<file path="config.mk">
export PLATFORM = ihp-sg13g2
export DESIGN_NAME = l2_arbiter
export DESIGN_NICKNAME = d
export VERILOG_FILES = /design/src/rtl/l2_arbiter.sv
export SDC_FILE = /design/constraint.sdc
export NUM_CORES = 1
export LEC_CHECK = 0
export BUFFER_PORTS_ARGS = -buffer_cell sg13g2_buf_2
export CORE_AREA = 20 20 270 273
export CTS_BUF_LIST = sg13g2_buf_8
export DETAILED_ROUTE_END_ITERATION = 12
export DIE_AREA = 0 0 290 293
export GPL_ROUTABILITY_DRIVEN = 0
export GPL_TIMING_DRIVEN = 0
export PLACE_DENSITY = 0.37
export SLEW_MARGIN = 20
export SYNTH_ARGS = -nofsm -noshare
export SYNTH_HDL_FRONTEND = slang
export SYNTH_SLANG_ARGS = --single-unit
</file>
<file path="constraint.sdc">
create_clock -name clk -period 0.9 [get_ports clk]
set_input_delay 0 -clock clk [delete_from_list [all_inputs] [get_ports clk]]
set_output_delay 0 -clock clk [all_outputs]
set_load 0.01 [all_outputs]
</file>
<file path="src/rtl/l2_arbiter.sv">
// l2_arbiter: round-robin arbiter that shares one L2 cache port
// between the instruction-side and data-side L1 miss paths.
module l2_arbiter (
  input  logic         clk,
  input  logic         reset_n,
  input  logic         i_mem_read,
  input  logic         i_mem_write,
  input  logic [15:0]  i_mem_address,
  input  logic [127:0] i_mem_wdata,
  output logic         i_mem_resp,
  output logic [127:0] i_mem_rdata,
  input  logic         d_mem_read,
  input  logic         d_mem_write,
  input  logic [15:0]  d_mem_address,
  input  logic [127:0] d_mem_wdata,
  output logic         d_mem_resp,
  output logic [127:0] d_mem_rdata,
  output logic         l2_mem_read,
  output logic         l2_mem_write,
  output logic [15:0]  l2_mem_address,
  output logic [127:0] l2_mem_wdata,
  input  logic         l2_mem_resp,
  input  logic [127:0] l2_mem_rdata,
  output logic [15:0]  conflict_count
);

  typedef enum logic [1:0] {
    IDLE    = 2'd0,
    SERVE_I = 2'd1,
    SERVE_D = 2'd2
  } state_t;

  state_t      state_q;
  state_t      state_d;
  logic        last_grant_q;
  logic [15:0] conflict_q;
  logic        i_req;
  logic        d_req;
  logic        both_req;
  logic        i_only;
  logic        d_only;
  logic        arb_conflict;

  assign i_req    = i_mem_read | i_mem_write;
  assign d_req    = d_mem_read | d_mem_write;
  assign both_req = i_req & d_req;
  assign i_only   = i_req & ~d_req;
  assign d_only   = d_req & ~i_req;

  assign arb_conflict = (state_q == IDLE) & both_req;

  always_ff @(posedge clk or negedge reset_n) begin
    if (!reset_n) begin
      state_q      <= IDLE;
      last_grant_q <= 1'b1;
      conflict_q   <= '0;
    end else begin
      state_q <= state_d;
      if (state_q == IDLE && state_d == SERVE_I)
        last_grant_q <= 1'b0;
      if (state_q == IDLE && state_d == SERVE_D)
        last_grant_q <= 1'b1;
      if (arb_conflict && conflict_q != 16'hFFFF)
        conflict_q <= conflict_q + 16'd1;
    end
  end

  always_comb begin
    state_d = state_q;
    unique case (state_q)
      IDLE: begin
        unique case (1'b1)
          both_req: state_d = last_grant_q ? SERVE_I : SERVE_D;
          i_only:   state_d = SERVE_I;
          d_only:   state_d = SERVE_D;
          default:  state_d = IDLE;
        endcase
      end
      SERVE_I: if (l2_mem_resp) state_d = IDLE;
      SERVE_D: if (l2_mem_resp) state_d = IDLE;
      default: state_d = IDLE;
    endcase
  end

  // Port I values sit on the L2 bus while idle; strobes stay low.
  always_comb begin
    l2_mem_read    = 1'b0;
    l2_mem_write   = 1'b0;
    l2_mem_address = i_mem_address;
    l2_mem_wdata   = i_mem_wdata;
    i_mem_resp     = 1'b0;
    d_mem_resp     = 1'b0;
    unique case (state_q)
      SERVE_I: begin
        l2_mem_read  = i_mem_read;
        l2_mem_write = i_mem_write;
        i_mem_resp   = l2_mem_resp;
      end
      SERVE_D: begin
        l2_mem_read    = d_mem_read;
        l2_mem_write   = d_mem_write;
        l2_mem_address = d_mem_address;
        l2_mem_wdata   = d_mem_wdata;
        d_mem_resp     = l2_mem_resp;
      end
      default: ;
    endcase
  end

  assign i_mem_rdata    = l2_mem_rdata;
  assign d_mem_rdata    = l2_mem_rdata;
  assign conflict_count = conflict_q;

endmodule

</file>
======== Yosys cells after proc, flatten, opt, wreduce, memory -nomap -nowiden ========
Index checks and enable logic that the tools add are counted.
storage, ports and cells
  register bits ........................... 19
  bits in latches ......................... 0
  bits in writable memories ............... 0
  bits in read-only memories .............. 0
  memories ................................ 0
cells by class
  add/subtract/negate cells ............... 1
  $mul .................................... 0
  div/mod/pow operators ................... 0
  magnitude comparators ................... 0
  eq/ne operators ......................... 5
  shifts and indexed selects .............. 0
  multiplexer cells ....................... 12
  bitwise logic cells ..................... 8
  reduce and logical (&&, ||, !) cells .... 6
operator list
  kind                                           number
  two-way mux 128 bit                            1
  adder 16 x 1 -> 16 bit, second input constant  1
  two-way mux 16 bit                             1
  inequality test 16 bit, second input constant  1
  case mux 2 bit (3 select lines)                1
  bitwise AND 1 bit                              4
  == test 2 x 1 -> 1 bit, second input constant  2
  == test 2 bit, second input constant           2
  two-way mux 1 bit                              4
  two-way mux 2 bit                              2
  case mux 1 bit (2 select lines)                2
  case mux 2 bit (2 select lines)                1
  logical AND 1 bit                              3
  zero test 2 bit                                1
  inverter 1 bit                                 2
  OR 1 bit                                       2
  nonzero test 2 bit                             1
  OR reduction 2 bit                             1

======== Longest topological paths before layout ========
Gate-level depths: netlist (run 1).
  word-level depth ........................ 9
  gate-level depth with buffers ........... 6

======== Worst setup path before layout (run 1) ========
OpenSTA, ideal clock, no wires.
  kind .................................... reg2reg
  from .................................... register conflict_q[0], in the netlist conflict_count[0]
  to ...................................... register conflict_q[14], in the netlist conflict_count[14]
  arrival time ............................ 0.951 ns
  slack ................................... -0.173 ns
  stages on the path, launching flop included .. 6
  path buffers ............................ 1
  clock period less this slack ............ 1.073 ns
  path through ............................ dfrbpq_1 and3_1 nand4_1 buf_2 nor4_2 mux2_1
between the ends
  cells in the longest elaborated chain, start to end .. 2
  elaborated cells on any way between the ends .. 3
  those cells by class .................... add/sub: 1; eq/ne: 1; reduce/logical: 1
RTL lines
  item                                                            line  text
  start, declared                                                 36    logic [15:0] conflict_q;
  start signal, assigned                                          64    conflict_q <= conflict_q + 16'd1;
  branches (longest 2 deep; another with adder 16 x 1 -> 16 bit)  -
Several ways; the timed one is not identified.
A chain may end at the register's enable or synchronous reset.

======== Final worst setup path (run 1) ========
  from .................................... register state_q[0]
  to ...................................... output l2_mem_wdata[23]
between the ends
  cells in the longest elaborated chain, start to end .. 2
RTL lines
  item                    line  text
  start, declared         33    state_t state_q;
  start signal, assigned  58    state_q <= state_d;
  == test 2 bit           93    unique case (state_q)
  two-way mux 128 bit     93
  end, declared           21    output logic [127:0] l2_mem_wdata,
Every way passes these cells.

==> flow_summary.ini, run 1 <==
[run_status]
result_of_the_run = complete, but fails checks
violations = negative setup slack

[yosys]
yosys.area.top_type = sg13g2_mux2_1
synthesis.area_um2 = 6600
flops_latches_synth = 19
ys_seq_area_frac = 0.141
syn_avg_cell_area_um2 = 12.4
syn-instance-count = 532
synth.top_cells.by_area = sg13g2_mux2_1 41%, sg13g2_buf_1 28%, sg13g2_dfrbpq_1 14%
synth_nets = 955
netlist-cell-type-count = 29
synth_warnings = 1
synth_top_area_frac = 0.409

[worst_setup_path]
worst-endpoint-arrival_ps = 1190
critPathMostFrequentCell = sg13g2_buf_16
crit_type = flip-flop to output pin
worstSetupEndpoint = l2_mem_wdata[23]
cp_cell_sequence = nand2b_2, buf_16, buf_1, buf_16, buf_16, buf_16, mux2_1, buf_2
worst-path-max-fanout = 8
crit_path_start = state_q[0]
worst_ep_required_time_ps = 900
crit-reg2reg-capture = conflict_count[8]
critical_path.reg2reg.startpoint = state_q[1]
setup.worst_path.end_class = output pin
critical-path-max-stage-delay_ps = 190
critical_path.startpoint_type = flip-flop
crit_slowest_cell = sg13g2_dfrbpq_2
reg2reg_setup_slack_ps = -220
r2r.worst_path.cells = 7

[timing]
timing.final.setup_violations = 158
finalHoldWorstSlack_ps = 86.4
maxSlewViolCount = 0
rsz_0062_raised_after_global_routing = true
finalWorstPathRequiredPeriod_ps = 1190
hold_violations = 0
timing.fmax_mhz = 843
setup_total_negative_slack_ps = -30140
slew-limit-headroom = 0.897
timing.clock.skew_ps = 3.74
final_min_period_over_clock_period = 1.32
tightest_slew_ps = 259
max_fanout_violation_count = 0
timing.final.ws_setup_ps = -287

[die]
chipHeight_um = 293
design.portCount = 843
floorplan.initialDensity = 0.106
design.core.area_um2 = 62300
taps = 0
die_width_um = 290
floorplan.rows = 66
floorplan.die_area_um2 = 85000

[global_route]
first_global_vias = 6384
global_route.usage.total = 0.0855
grt_first_pass_wirelength_um = 73200
antenna_violations_before_repair = 2
largest_net_degree_at_the_start_of_global_routing = 9
grt.overflow.total = 0

[cells_and_area]
area_used_by_multi_input_combinational_logic_um2 = 3620
seq_area_um2 = 949
drive_gt1_frac = 0.616
fillCellCount = 4512
finalCoreUtilization = 0.244
num_antenna_cells = 0
area_growth_syn_to_layout_pct = 130
final_nets = 1742

[clock_network]
worst_setup_hold_path_clk_slew_ps = 30
cts.sink_count = 19
cts_max_level = 2
clockBufferDepth = 2
clkLatencyLatePin_ps = 140
cts_tree = done
ctsRootBufferMaster = sg13g2_buf_8
cts-buffers-inserted = 5
cts_hold_buf = 0

[drt]
drt.antenna.violating_nets = 0
drt-total-wl_um = 59800
route.detailed.wl_per_inst_um = 45.3
drt-vias-per-instance = 4.72
drc = 0
firstDrtPassIters = 4
via_count = 6228
initialDrtViolationCount = 312

[place]
placement.setup.worst_slack_ps = -1190
dp.final_hpwl_um = 56000
port_buffers = 714

[flow_run]
max_cap_viol_count = 0

[power]
power.leakage_nw = 3060
finalPower_w = 0.0121
powerDensity_nw_per_um2 = 796
vdd.ir_drop.worst_mv = 7.34

[hold_path]
min_path_type = input pin to flip-flop
-- routing by layer --
| metal | track usage | up-vias | part of all wire | routed length [um] |
|---|---|---|---|---|
| Metal4 | 0 | 0 | 0.013 | 750 |
| Metal1 | - | 3127 | - | - |
| Metal5 | 0 | - | 0 | 0 |
| Metal3 | 0.150 | 104 | 0.48 | 28600 |
| Metal2 | 0.197 | 2997 | 0.51 | 30400 |
-- Yosys cell counts (all sizes together) --
master,n
mux2,149
xor2,3
nand2b,7
nand3,7
nor2b,3
and3,3
and4,3
nand2,7
a21o,1
a21oi,9
o21ai,6
nor4,4
a221oi,1
a22oi,3
inv,5
dfrbpq,19
nor2,6
nor3,3
xnor2,1
nand4,6
and2,4
or2,3
buf,278
or3,1
-- layout make-up --
type | count | area share
Timing Repair Buffer | 785 | 0.540
Multi-Input combinational cell | 230 | 0.238
Buffer | 273 | 0.149
Clock buffer | 5 | 0.00776
Sequential cell | 19 | 0.0625
Inverter | 5 | 0.00179
Clock inverter | 2 | 0.000717
-- worst max-delay path, delay by kind of cell (launching register included) --
family	cells	cell delay [ps]
buffers and inverters	6	550
flip-flops	1	190
multiplexers	1	160
AND/OR/NAND/NOR	1	150
-- flip-flops by register name, summed over array words and instances (netlist names) --
register,cells
last_grant_q,1
conflict_count,16
state_q,2
-- metrics by stage --
step | instances | area, um2
finish | 1319 | 15200
global route | 1319 | 15200
CTS | 1274 | 14200
detailed placement | 1266 | 13300
global placement | 1246 | 13100
floorplan | 532 | 6660
-- kinds of logic (layout without fill, tap and decap cells) --
logic type                Yosys count  in the layout  share of synthesized area
AOI/OAI and AO/OA                  20             20                     0.0297
muxes                             149            149                      0.409
buffers and inverters             283           1070                      0.322
and+or+nand+nor                    57             57                     0.0896
xor gates and xnor gates            4              4                    0.00879
DFF                                19             19                      0.141
-- how the worst min path moves through the flow --
stage / start / end / slack, ps / depth (start not counted)
floorplan: l2_mem_rdata[0] / d_mem_rdata[0] / 70 / 1
global placement: l2_mem_rdata[24] / i_mem_rdata[24] / 130 / 2
detailed placement: l2_mem_rdata[113] / d_mem_rdata[113] / 120 / 2
CTS: l2_mem_resp / state_q[1] / 80 / 3
global route: l2_mem_resp / state_q[1] / 100 / 3
finish: l2_mem_resp / state_q[1] / 90 / 3
-- cell usage in the layout (no fill, tap or decap), types with 4 or more instances in the layout --
cell	n
sg13g2_a21oi_1	8
sg13g2_and2_1	4
sg13g2_buf_1	295
sg13g2_buf_16	18
sg13g2_buf_2	689
sg13g2_buf_4	7
sg13g2_buf_8	54
sg13g2_dfrbpq_1	9
sg13g2_dfrbpq_2	10
sg13g2_inv_1	7
sg13g2_mux2_1	130
sg13g2_mux2_2	19
sg13g2_nand2_1	4
sg13g2_nand2b_1	6
sg13g2_nand3_1	7
sg13g2_nand4_1	6
sg13g2_nor2_1	5
sg13g2_nor4_2	4
sg13g2_o21ai_1	6
-- where the power goes --
| part | switching (W) | total (W) | internal, W |
|---|---|---|---|
| Sequential | 0.000146 | 0.00157 | 0.00143 |
| Combinational | 0.00380 | 0.00986 | 0.00606 |
| Clock | 0.000247 | 0.000666 | 0.000416 |
| Total | 0.00419 | 0.0121 | 0.00790 |
-- what timing repair did --
item                                    in CTS  in global routing
endpoints found under the hold margin        0                  0
pin swaps                                    6                 20
setup buffers                                3                 49
gates resized for setup                    106                 77
endpoints found under the setup margin     160                162
Power figures use the tool's default switching activity.
==> inputs of run 2 (changes only) <==
==> constraint.sdc (replaced) <==
create_clock -name clk -period 0.9 [get_ports clk]
set_input_delay 0.09 -clock clk [delete_from_list [all_inputs] [get_ports clk]]
set_output_delay 0.09 -clock clk [all_outputs]
set_load 0.01 [all_outputs]
==> flow_summary.ini, run 2 (synthesis gave the netlist of run 1 again) <==
[run_status]
violations = negative setup slack
result_of_the_run = complete, but fails checks

[cells_and_area]
fillCellCount = 4499
drive_gt1_frac = 0.614
layout_commonest_cell = sg13g2_buf_2
postLayoutCellArea_um2 = 15100
num_antenna_cells = 0
area_used_by_multi_input_combinational_logic_um2 = 3590
seq_area_um2 = 949
largest_register_ff_count = 16
final_nets = 1719
final_cell_mix = 690 x sg13g2_buf_2, 274 x sg13g2_buf_1, 141 x sg13g2_mux2_1, 50 x sg13g2_buf_8, 23 x sg13g2_buf_16
area_growth_syn_to_layout_pct = 129

[clock_network]
cts_hold_buf = 0
cts.sink_count = 19
cts_max_level = 2
clkLatencyLatePin_ps = 140
worst_setup_hold_path_clk_slew_ps = 30
cts-buffers-inserted = 5
cts_tree = done
clockBufferDepth = 2
ctsRootBufferMaster = sg13g2_buf_8

[power]
powerDensity_nw_per_um2 = 812
finalPower_w = 0.0123
power.leakage_nw = 3070
vdd.ir_drop.worst_mv = 6.53

[drt]
drc = 0
route.detailed.wl_per_inst_um = 46.9
via_count = 6289
drt.antenna.violating_nets = 0
initialDrtViolationCount = 237
drt-vias-per-instance = 4.85
drt-total-wl_um = 60800
firstDrtPassIters = 4

[timing]
maxSlewViolCount = 0
timing.final.ws_setup_ps = -365
max_fanout_violation_count = 0
finalHoldWorstSlack_ps = 170
hold_violations = 0
final_min_period_over_clock_period = 1.41
tightest_slew_ps = 248
timing.final.setup_violations = 163
setup_total_negative_slack_ps = -47180
timing.fmax_mhz = 790
rsz_0062_raised_after_global_routing = true
timing.clock.skew_ps = 3.48
finalWorstPathRequiredPeriod_ps = 1270
slew-limit-headroom = 0.901

[global_route]
first_global_vias = 6259
largest_net_degree_at_the_start_of_global_routing = 9
antenna_violations_before_repair = 0
grt_first_pass_wirelength_um = 74000
global_route.usage.total = 0.0861
grt.overflow.total = 0

[place]
dp.final_hpwl_um = 57500
port_buffers = 714
placement.setup.worst_slack_ps = -1120
postPlaceCellArea_um2 = 13300

[worst_setup_path]
r2r.worst_path.cells = 8
worst-path-max-fanout = 8
setup.worst_path.end_class = output pin
critical_path.startpoint_type = flip-flop
critical_path.reg2reg.startpoint = state_q[1]
worst_ep_required_time_ps = 810
worstSetupEndpoint = l2_mem_wdata[58]
crit-reg2reg-capture = conflict_count[1]
crit_path_start = state_q[0]
crit_type = flip-flop to output pin
worst-endpoint-arrival_ps = 1180
reg2reg_setup_slack_ps = -290

[die]
chipHeight_um = 293
die_width_um = 290
floorplan.die_area_um2 = 85000
floorplan.initialDensity = 0.106
floorplan.rows = 66
design.core.area_um2 = 62300
taps = 0
design.portCount = 843

[hold_path]
min_path_type = input pin to flip-flop
hold_path_startpoint = l2_mem_resp

[flow_run]
max_cap_viol_count = 0
==> run 2: cell types whose count changed in the layout (fill, tap and decap cells not counted), moves of 4 or more <==
cell,before,now
sg13g2_mux2_2,19,8
sg13g2_buf_4,7,3
sg13g2_mux2_1,130,141
sg13g2_buf_16,18,23
sg13g2_buf_8,54,50
sg13g2_buf_1,295,274
==> run 2: through the flow <==
step / utilization / cells
2_1_floorplan: - / 532
3_3_place_gp: 0.212 / 1246
3_5_place_dp: 0.214 / 1266
4_1_cts: 0.238 / 1296
5_1_grt: 0.242 / 1297
6_report: 0.242 / 1297
==> run 2: worst max-delay path, cell delays in order (launching register included) <==
cell and delay (ps):
sg13g2_dfrbpq_2 180, sg13g2_nand2b_2 120, sg13g2_buf_8 90, sg13g2_buf_16 70
sg13g2_buf_1 80, sg13g2_buf_8 80, sg13g2_buf_8 70, sg13g2_buf_8 80
sg13g2_mux2_1 150, sg13g2_buf_2 110
==> run 2: routing by layer <==
| layer | GRT usage | share of wire | wire length, um | vias to the layer above |
|---|---|---|---|---|
| Metal1 | - | - | - | 3082 |
| Metal2 | 0.207 | 0.53 | 32300 | 3068 |
| Metal3 | 0.141 | 0.45 | 27100 | 129 |
| Metal4 | 0.00270 | 0.019 | 1140 | 10 |
| Metal5 | 0.00116 | 0.0037 | 227 | - |
==> run 2: power by group <==
part	internal (W)	switching (W)	total (W)
Combinational	0.00620	0.00383	0.0100
Sequential	0.00143	0.000139	0.00157
Clock	0.000419	0.000241	0.000663
Total	0.00805	0.00421	0.0123
==> run 2: how the worst min path moves through the flow <==
stage	slack [ps]	endpoint	depth (start not counted)
5_1_grt	180	state_q[1]	3
3_5_place_dp	300	d_mem_rdata[126]	2
2_1_floorplan	190	conflict_count[10]	0
6_report	170	state_q[1]	3
3_3_place_gp	310	d_mem_rdata[48]	2
4_1_cts	170	state_q[1]	3
==> run 2: layout make-up <==
cell class	count	area share
plain buffers	274	0.155
clock buffers	5	0.00781
clock inverters	3	0.00108
multi-input cells	230	0.238
repair buffers	761	0.533
flip-flops and latches	19	0.0629
inverters	5	0.00180
==> run 2: what timing repair did <==
item                                    in CTS  in global routing
setup buffers                               25                  4
endpoints found under the setup margin     161                165
gates resized for setup                    138                 27
pin swaps                                    9                  2
==> inputs of run 3 (changes only) <==
--- a/config.mk
+++ b/config.mk
@@ -13,6 +13,7 @@
 export GPL_ROUTABILITY_DRIVEN = 0
 export GPL_TIMING_DRIVEN = 0
 export PLACE_DENSITY = 0.37
+export SETUP_SLACK_MARGIN = 0.3
 export SLEW_MARGIN = 20
 export SYNTH_ARGS = -nofsm -noshare
 export SYNTH_HDL_FRONTEND = slang
==> flow_summary.ini, run 3 (synthesis gave the netlist of run 1 again) <==
[run_status]
result_of_the_run = complete, but fails checks
violations = negative setup slack

[clock_network]
cts_tree = done
cts.sink_count = 19
clockBufferDepth = 2
cts-buffers-inserted = 5
clkLatencyLatePin_ps = 140
cts_max_level = 2
ctsRootBufferMaster = sg13g2_buf_8
worst_setup_hold_path_clk_slew_ps = 30

[worst_setup_path]
worst-endpoint-arrival_ps = 1260
sum_of_buffers_and_inverters_on_the_critical_path = 8
crit_type = flip-flop to output pin
worst_ep_required_time_ps = 810
critPathMostFrequentCell = sg13g2_buf_16
cp_cell_sequence = buf_16, nand2b_1, buf_8, buf_16, buf_1, buf_16, buf_16, buf_16, mux2_1, buf_8
setup.worst_path.end_class = output pin
crit_slowest_cell = sg13g2_dfrbpq_2
critical-path-top-delay-family = buffers and inverters
critical-path-max-stage-delay_ps = 190
worst-path-max-fanout = 8
critical_path.startpoint_type = flip-flop

[timing]
maxSlewViolCount = 0
hold_violations = 0
rsz_0062_raised_after_global_routing = true
timing.clock.skew_ps = 1.94
timing.fmax_mhz = 742
tightest_slew_ps = 302
max_fanout_violation_count = 0
final_min_period_over_clock_period = 1.50
timing.final.setup_violations = 165
slew-limit-headroom = 0.879
setup_total_negative_slack_ps = -61800
timing.final.ws_setup_ps = -447
finalWorstPathRequiredPeriod_ps = 1350

[drt]
drc = 0
drt.antenna.violating_nets = 0
initialDrtViolationCount = 235
drt-vias-per-instance = 4.80
via_count = 6277
firstDrtPassIters = 4
route.detailed.wl_per_inst_um = 45.1
drt-total-wl_um = 58900

[hold_path]
min_path_type = input pin to flip-flop

[die]
design.core.area_um2 = 62300
floorplan.initialDensity = 0.106
design.portCount = 843
floorplan.rows = 66
chipHeight_um = 293
die_width_um = 290
floorplan.die_area_um2 = 85000
taps = 0

[flow_run]
max_cap_viol_count = 0

[cells_and_area]
num_antenna_cells = 0
drive_gt1_frac = 0.630
area_growth_syn_to_layout_pct = 141
largest_register_ff_count = 16
final-instance-count-excl-fill = 1307
postLayoutCellArea_um2 = 15900
area_used_by_multi_input_combinational_logic_um2 = 3600
fillCellCount = 4459
layout_commonest_cell = sg13g2_buf_2
seq_area_um2 = 960
final_nets = 1730
final_cell_mix = 692 x sg13g2_buf_2, 264 x sg13g2_buf_1, 145 x sg13g2_mux2_1, 53 x sg13g2_buf_8, 41 x sg13g2_buf_16

[global_route]
antenna_violations_before_repair = 0
grt_first_pass_wirelength_um = 73000
global_route.usage.total = 0.0845
first_global_vias = 6681
grt.overflow.total = 0
largest_net_degree_at_the_start_of_global_routing = 9

[place]
placement.setup.worst_slack_ps = -1650
dp_cells = 1266
dp.final_hpwl_um = 55100
port_buffers = 714
postPlaceCellArea_um2 = 13800

[power]
powerDensity_nw_per_um2 = 859
vdd.ir_drop.worst_mv = 16.2
power.leakage_nw = 3030
run 3: changes by cell type in the layout (fill, tap and decap cells not counted), moves of 4 or more:
cell             before  now
sg13g2_mux2_2         8    4
sg13g2_mux2_1       141  145
sg13g2_dfrbpq_2      10   16
sg13g2_buf_1        274  264
sg13g2_dfrbpq_1       9    3
sg13g2_buf_16        23   41
run 3: per-layer routing:
layer   GRT usage  routed length (um)  part of all wire
Metal3      0.138               25900              0.44
Metal4    0.00163                 936             0.016
Metal2      0.205               32100              0.55
Metal5          0                   1          0.000017
run 3: power by group:
group          switching, W  internal (W)
combinational       0.00393       0.00746
clock              0.000242      0.000416
sequential         0.000173       0.00144
total               0.00434       0.00932
run 3: final cells by class:
| type | count | share of cell area |
|---|---|---|
| multi-input combinational | 230 | 0.226 |
| clock buffer | 5 | 0.00741 |
| clock inverter | 2 | 0.000684 |
| timing repair buffer | 768 | 0.535 |
| inverter | 5 | 0.00171 |
| buffer | 278 | 0.169 |
| sequential | 19 | 0.0603 |
run 3: repair_timing:
action,4_1_cts,5_1_grt
gates resized for setup,137,43
hold buffers,0,0
setup buffers,24,10
pin swaps,8,16
endpoints found under the setup margin,177,170
run 3: per-stage QoR:
step	utilization	power, W	hold slack [ps]
final	0.256	0.0137	174
after global routing	0.256	0.0143	185
after CTS	0.248	0.0131	172
after detailed placement	0.222	0.00999	285
after global placement	0.220	0.00976	285
after floorplan	-	0.00640	187
run 3: tightest hold or removal path, cell delays in order:
cell and delay (ps):
sg13g2_buf_2 70, sg13g2_nand2b_1 70, sg13g2_a21oi_1 50
run 3: worst paths after layout:
path / startpoint / to / slack, ps / cells after the start
max: state_q[0] / l2_mem_wdata[28] / -450 / 10
min: l2_mem_resp / state_q[0] / 170 / 3
max reg2reg: state_q[0] / conflict_count[8] / -370 / 10
min reg2reg: conflict_count[10] / conflict_count[10] / 290 / 1
max in group asynchronous: reset_n / conflict_count[1] / 380 / 3
min in group asynchronous: reset_n / conflict_count[15] / 280 / 2
